## src/rtl/bcd_display_scanner_pkg.sv

```systemverilog
// rtl/bcd_display_scanner_pkg.sv - shared constants and helpers for the BCD display scanner
package bcd_display_scanner_pkg;

    localparam int BCD_W = 4;

    // Segment order is {g,f,e,d,c,b,a}, active-high.
    localparam logic [6:0] SEG_0    = 7'b0111111;
    localparam logic [6:0] SEG_1    = 7'b0000110;
    localparam logic [6:0] SEG_2    = 7'b1011011;
    localparam logic [6:0] SEG_3    = 7'b1001111;
    localparam logic [6:0] SEG_4    = 7'b1100110;
    localparam logic [6:0] SEG_5    = 7'b1101101;
    localparam logic [6:0] SEG_6    = 7'b1111101;
    localparam logic [6:0] SEG_7    = 7'b0000111;
    localparam logic [6:0] SEG_8    = 7'b1111111;
    localparam logic [6:0] SEG_9    = 7'b1101111;
    localparam logic [6:0] SEG_DASH = 7'b1000000;
    localparam logic [6:0] SEG_OFF  = 7'b0000000;

    // Counter width able to hold 0..n-1, never narrower than one bit.
    function automatic int idx_width(input int n);
        return (n <= 1) ? 1 : $clog2(n);
    endfunction

endpackage

```

## src/rtl/bcd_display_scanner_bcd_to_seg.sv

```systemverilog
// rtl/bcd_display_scanner_bcd_to_seg.sv - combinational BCD to 7-segment decoder with dash for codes 10-15
module bcd_to_seg
    import bcd_display_scanner_pkg::*;
(
    input  logic [BCD_W-1:0] bcd,
    output logic [6:0]       seg
);

    always_comb begin
        seg = SEG_DASH;
        case (bcd)
            4'd0:    seg = SEG_0;
            4'd1:    seg = SEG_1;
            4'd2:    seg = SEG_2;
            4'd3:    seg = SEG_3;
            4'd4:    seg = SEG_4;
            4'd5:    seg = SEG_5;
            4'd6:    seg = SEG_6;
            4'd7:    seg = SEG_7;
            4'd8:    seg = SEG_8;
            4'd9:    seg = SEG_9;
            default: seg = SEG_DASH;
        endcase
    end

endmodule

```

## src/rtl/bcd_display_scanner.sv

```systemverilog
// rtl/bcd_display_scanner.sv - snapshot a packed BCD value and scan it onto a multiplexed 7-segment display
module bcd_display_scanner
    import bcd_display_scanner_pkg::*;
#(
    parameter int DIGITS   = 4,
    parameter int PRESCALE = 1000,
    parameter int LZB      = 1
) (
    input  logic                      clock,
    input  logic                      reset,
    input  logic                      load_n,
    input  logic                      blank_n,
    input  logic [BCD_W*DIGITS-1:0]   digits_in,
    output logic [6:0]                seg_out,
    output logic [DIGITS-1:0]         digit_sel,
    output logic                      frame_done
);

    localparam int IDX_W = idx_width(DIGITS);
    localparam int PS_W  = idx_width(PRESCALE);
    localparam logic [IDX_W-1:0] LAST_IDX = IDX_W'(DIGITS - 1);
    localparam logic [PS_W-1:0]  LAST_PS  = PS_W'(PRESCALE - 1);

    logic [BCD_W*DIGITS-1:0] snapshot;
    logic [PS_W-1:0]         prescaler;
    logic [IDX_W-1:0]        index;

    logic [BCD_W-1:0]        cur_digit;
    logic [DIGITS-1:0]       sel_next;
    logic                    upper_zero;
    logic [6:0]              dec_seg;
    logic [6:0]              seg_next;
    logic                    ps_wrap;
    logic                    idx_wrap;

    // Select the current digit and check whether it and every more-significant digit are zero.
    always_comb begin
        cur_digit  = '0;
        sel_next   = '0;
        upper_zero = 1'b1;
        for (int i = 0; i < DIGITS; i++) begin
            if (index == IDX_W'(i)) begin
                cur_digit   = snapshot[BCD_W*i +: BCD_W];
                sel_next[i] = 1'b1;
            end
            if ((IDX_W'(i) >= index) && (snapshot[BCD_W*i +: BCD_W] != '0)) begin
                upper_zero = 1'b0;
            end
        end
    end

    bcd_to_seg u_bcd_to_seg (
        .bcd (cur_digit),
        .seg (dec_seg)
    );

    // Digit 0 always shows so a zero value still displays "0".
    always_comb begin
        seg_next = dec_seg;
        if ((LZB != 0) && (index != '0) && upper_zero) begin
            seg_next = SEG_OFF;
        end
    end

    assign ps_wrap  = (prescaler == LAST_PS);
    assign idx_wrap = ps_wrap && (index == LAST_IDX);

    always_ff @(posedge clock) begin
        if (reset) begin
            snapshot   <= '0;
            prescaler  <= '0;
            index      <= '0;
            seg_out    <= SEG_OFF;
            digit_sel  <= '0;
            frame_done <= 1'b0;
        end else begin
            if (!load_n) begin
                snapshot <= digits_in;
            end

            if (ps_wrap) begin
                prescaler <= '0;
                index     <= (index == LAST_IDX) ? '0 : index + 1'b1;
            end else begin
                prescaler <= prescaler + 1'b1;
            end
            frame_done <= idx_wrap;

            // Blanking only gates the pins; scanning keeps running underneath.
            if (!blank_n) begin
                seg_out   <= SEG_OFF;
                digit_sel <= '0;
            end else begin
                seg_out   <= seg_next;
                digit_sel <= sel_next;
            end
        end
    end

endmodule

```

## config.mk

```make
export PLATFORM = asap7
export DESIGN_NAME = bcd_display_scanner
export DESIGN_NICKNAME = d
export VERILOG_FILES = /design/src/rtl/bcd_display_scanner_pkg.sv /design/src/rtl/bcd_display_scanner_bcd_to_seg.sv /design/src/rtl/bcd_display_scanner.sv
export SDC_FILE = /design/constraint.sdc
export NUM_CORES = 1
export LEC_CHECK = 0
export ABC_CLOCK_PERIOD_IN_PS = 230
export BUFFER_PORTS_ARGS = -buffer_cell BUFx2_ASAP7_75t_R
export CELL_PAD_IN_SITES_DETAIL_PLACEMENT = 2
export CELL_PAD_IN_SITES_GLOBAL_PLACEMENT = 2
export CORE_MARGIN = 1.5
export CORE_UTILIZATION = 38
export CORNER = BC
export CTS_BUF_LIST = BUFx2_ASAP7_75t_R
export CTS_CLUSTER_SIZE = 24
export DETAILED_ROUTE_END_ITERATION = 7
export PLACE_DENSITY = 0.79
export SLEW_MARGIN = 20
export SYNTH_ARGS = -nofsm -noshare
export SYNTH_HDL_FRONTEND = slang
export SYNTH_SLANG_ARGS = --single-unit
```

## constraint.sdc

```tcl
# times in ps, capacitances in fF
create_clock -name clock -period 230 [get_ports clock]
set_input_delay 69 -clock clock [delete_from_list [all_inputs] [get_ports clock]]
set_output_delay 69 -clock clock [all_outputs]
set_load 0.5 [all_outputs]
```

* Yosys cells after proc, flatten, opt, wreduce, memory -nomap -nowiden
Memory sizes are Yosys's and may differ from the RTL's. A register that Yosys moved wholly into a read port is not among the register bits.
Index checks and enable logic that the tools add are counted.
** Cells by class
- Equality and inequality tests :: 4
- Multiplexer cells :: 13
- Bitwise operators :: 1
- Add/subtract/negate cells :: 2
- Order comparisons :: 3
- Reductions and logical operators :: 14
** Operators with widths (count)
- 4-bit two-way mux :: 4
- 4-bit nonzero test :: 4
- 10-bit by 1-bit adder with 10-bit output, second input constant :: 1
- 10-bit equality test, second input constant :: 1
- 1-bit two-way mux :: 8
- 1-bit logical AND :: 5
- 2-bit equality test, second input constant :: 2
- 1-bit by 2-bit >= comparator with 1-bit output, first input constant :: 2
- 2-bit OR reduction :: 2
- 3-bit OR reduction :: 1
- 2-bit by 1-bit adder with 2-bit output, second input constant :: 1
- 2-bit by 1-bit equality test with 1-bit output, second input constant :: 1
- 2-bit >= comparator, first input constant :: 1
- 2-bit logical NOT :: 1
- 2-bit two-way mux :: 1
- 2-bit nonzero test :: 1
- 1-bit inverter :: 1
** Storage, ports and cells
- Memories kept :: 1
- Output and inout bits :: 12
- ROM bits :: 112
- Logic and storage cells :: 43
- Input bits :: 20
- Bits in registers :: 33
** Memories
- (name not given) :: depth 16, bits a word 7, read ports 1, clocked after memory_dff 1, write ports 0, line bcd_display_scanner_bcd_to_seg.sv:11 : case (bcd)

* Longest topological paths before layout
- Word-level depth :: 8
- Mapped depth :: 8
- Mapped depth without buffers :: 5

* Cells and area by module
Synthesis repeated with hierarchy kept, for this count alone.
** Second synthesis, totals
- Cells, all modules :: 200
- Area, all modules :: 26.506 um2
** Modules (own cells, without submodules)
- bcd_display_scanner :: area an instance 24.101 um2, sequential area each 11.664 um2, times used 1, cells each 176
- bcd_to_seg :: area an instance 2.406 um2, sequential area each 0.000 um2, times used 1, cells each 24

* Worst setup path after synthesis
No wires, ideal clock.
- Kind :: reg2reg
- Start point :: reg index[0]
- End point :: reg seg_out[5]
- Slack :: 42.1 ps
- Data required time :: 214.8 ps
- Period minus slack after synthesis :: 187.9 ps
- Arrival :: 172.8 ps
- Cell stages (with the launch flop) :: 9
- Cell sequence :: DFFHQNx1 -> BUFx6f -> BUFx12f -> OA211x2 -> BUFx3 -> OR4x1 -> BUFx6f -> OAI21x1 -> OA211x2
** Between the ends
- Longest elaborated chain between the ends :: 8
- Elaborated cells between the ends (all ways) :: 21
- Those cells by class :: order compare: 3; eq/ne: 3; mux: 8; reduce/logical: 7
** Ends and longest elaborated chain
- start, declared :: line bcd_display_scanner.sv:26 : logic [IDX_W-1:0] index;
- start signal, assigned :: line bcd_display_scanner.sv:83 : index <= (index == LAST_IDX) ? '0 : index + 1'b1;
- 1-bit by 2-bit >= comparator with 1-bit output :: line bcd_display_scanner.sv:46 : if ((IDX_W'(i) >= index) && (snapshot[BCD_W*i +: BCD_W] != '0)) begin
- 1-bit logical AND :: line bcd_display_scanner.sv:46
- 1-bit two-way mux (4 in series) :: line bcd_display_scanner.sv:46
- 1-bit logical AND :: line bcd_display_scanner.sv:60 : if ((LZB != 0) && (index != '0) && upper_zero) begin
- 3-bit OR reduction (no line)
- end, declared :: line bcd_display_scanner.sv:14 : output logic [6:0] seg_out,
Parallel ways exist; a longest one is shown, timed or not.
A chain may end at the register's enable or synchronous reset.

* Worst setup path after layout
- Start point :: reg index[1]
- End point :: reg seg_out[6]
Same word-level chain as after synthesis.

==> flow_summary.toml <==
[layout]
fillCellCount = 457
layout-drive-gt1-share_pct = 38.7
finish.utilization_pct = 43.3
fin_nets = 254
syn_to_final_growth_pct = 10.9
diodes = 0

[synth]
syn_area_per_cell_sq_um = 0.133
synth_nets = 229
async_flop_share_pct = 0
ys_seq_elements = 40
synth.top_cells.by_count = "DFFHQNx1 (40), NAND2x1 (29), OA211x2 (26)"
synth_top_area_cell = "DFFHQNx1"
yosys_warnings = 1
yosysMostFrequentCell = "DFFHQNx1"
synth_cell_types = 26
synth_area_leaders = "DFFHQNx1 (42%), OA211x2 (11%), NAND2x1 (9.1%), INVx1 (3.9%), AND3x1 (3.5%)"
netlist_area_sq_um = 27.7
ys_seq_area_share_pct = 42.1
netlist.area_leader.share_pct = 42.1
syn_inst = 209
synthFlopType = "DFFHQNx1"

[clock_tree]
cts-root-buf = "BUFx2"
cts.repair.resized = 0
numCtsBuffers = 5
cts.sinks = 40
cts_buffer_depth = 2
cts_tree = "built"
cts_hold_buf = 0
htree_levels = 2
clk_latency_ps = 40
cts_setup_buffers = 0
path_clk_slew_ps = 27

[die]
floorplan.die_area_sq_um = 133
boundaryPins = 32
fp-row-count = 31
dieHeight_um = 11.5
start_util_pct = 39.1
coreArea_sq_um = 71.0
die_w_um = 11.5

[timing]
fin_crit_sh_pct = 87.9
max_slew_margin_pct = 70.3
hold_viol_final = 0
fmax_mhz = 4950
slew_viol_final = 0
period_needed_ps = 202
setup_tns_ps = 0
rsz0062_at_grt = "no"
max_slew.worst_pin.slew_ps = 95.1
whs_ps = 36.1
fin_skew_ps = 3.52
finalSetupViolCount = 0

[pwr]
powerDensity_mw_per_mm2 = 15800
p_int_uw = 353
seqPwrFrac_pct = 58.8
power.share.combinational_pct = 15.2
power_leakage_uw = 0.0185
p_sw_uw = 131
p_sw_share_pct = 27.1
clock_power_share_pct = 26.1
ir_drop_uv = 3360

[global_routing]
grt_pass1_vias = 1755
grt_use_total_pct = 4.60
grt_max_degree = 33
grt_overflow_total = 0
grt_pass1_wl_um = 824

[worst_setup_path]
end_kind = "register"
crit_required_ps = 270
cp.arrival_ps = 242
start_kind = "register"
crit_fanout = 9
crit_type = "reg2reg"

[routing]
viasPerCell = 5.84
postRouteAntennaNets = 0
drt-total-wl_um = 476
post-route-drc-count = 0
wire_per_inst_um = 1.60
drtIter0Drc = 35
dr_total_vias = 1735
drtPass1Iterations = 2

[job]
drv_cap = 0

[placement]
gp_congestion = 0.500
port_buffers = 31
dpl.hpwl_um = 388

[worst_hold_path]
hold_path.class = "in2reg"

[run_status]
outcome = "complete, no violations"
-- worst max-delay path: stages, from the launching register on --
cell,delay [ps]
DFFHQNx1,61
INVx3,16
OA211x2,39
OR4x1,47
OA21x2,21
OA21x2,16
-- layout by cell type, fill, tap and decap left out, drive strengths merged --
cell type,synthesis,layout
INV,26,28
OR3,7,7
AND3,11,11
NOR2,4,4
XOR2,3,3
OR4,5,5
AO21,6,6
OAI21,6,6
AND4,3,3
AND2,7,7
OA211,26,26
BUF,16,40
AOI21,5,5
DFFHQN,40,40
XNOR2,1,1
AOI221,1,1
OR2,5,5
OA21,5,5
OAI22,3,3
NAND2,29,29
-- stage by stage --
| step | cells | setup WS [ps] | cell area (sq um) | power [uW] |
|---|---|---|---|---|
| 3_5_place_dp | 289 | 27.0 | 30.2 | 369 |
| 4_1_cts | 297 | 28.2 | 30.7 | 489 |
| 6_report | 297 | 27.9 | 30.7 | 484 |
| 2_1_floorplan | 209 | 42.1 | 27.7 | 357 |
| 3_3_place_gp | 289 | 28.2 | 30.2 | 368 |
| 5_1_grt | 297 | 21.6 | 30.7 | 501 |
-- power by group through the flow --
stage | Combinational [uW] | Sequential (uW) | Clock (uW)
finish | 73.4 | 285 | 126
global route | 77.9 | 286 | 137
CTS | 74.4 | 285 | 129
detailed placement | 74.2 | 295 | 0
global placement | 73.5 | 295 | 0
floorplan | 63.3 | 293 | 0
-- cell families after synthesis --
family / count (synthesis) / synth area share (%)
buffers and inverters: 42 / 11.0
DFF: 40 / 42.1
and+or+nand+nor: 71 / 23.0
xor gates and xnor gates: 4 / 2.31
AOI/OAI and AO/OA: 52 / 21.6
-- state kept, by name, indices dropped and copies added (netlist names) --
signal / flops
index: 2
frame_done: 1
snapshot: 16
seg_out: 7
prescaler: 10
digit_sel: 4
-- final timing paths --
check / start / endpoint / slack [ps] / depth (start not counted)
min reg2reg: prescaler[8] / prescaler[8] / 46 / 2
max reg2reg: index[1] / seg_out[6] / 28 / 5
max: index[1] / seg_out[6] / 28 / 5
min: reset / index[1] / 36 / 2
-- per-layer routing --
metal	vias up	global-route usage (%)	wire, um
M5	0	1.29	11
M7	-	0	0
M2	916	10.8	229
M4	13	2.20	32
M6	0	0	0
M1	751	-	-
M3	55	8.21	202
-- final cells by class --
| type | instances | area, sq um | area share, % |
|---|---|---|---|
| well taps | 62 | 1.81 | 5.88 |
| multi-input cells | 127 | 13.0 | 42.3 |
| inverters | 26 | 1.17 | 3.79 |
| clock inverters | 2 | 0.131 | 0.427 |
| clock buffers | 6 | 0.437 | 1.42 |
| repair buffers | 34 | 2.52 | 8.20 |
| flip-flops and latches | 40 | 11.7 | 37.9 |
Power figures use the tool's default switching activity.
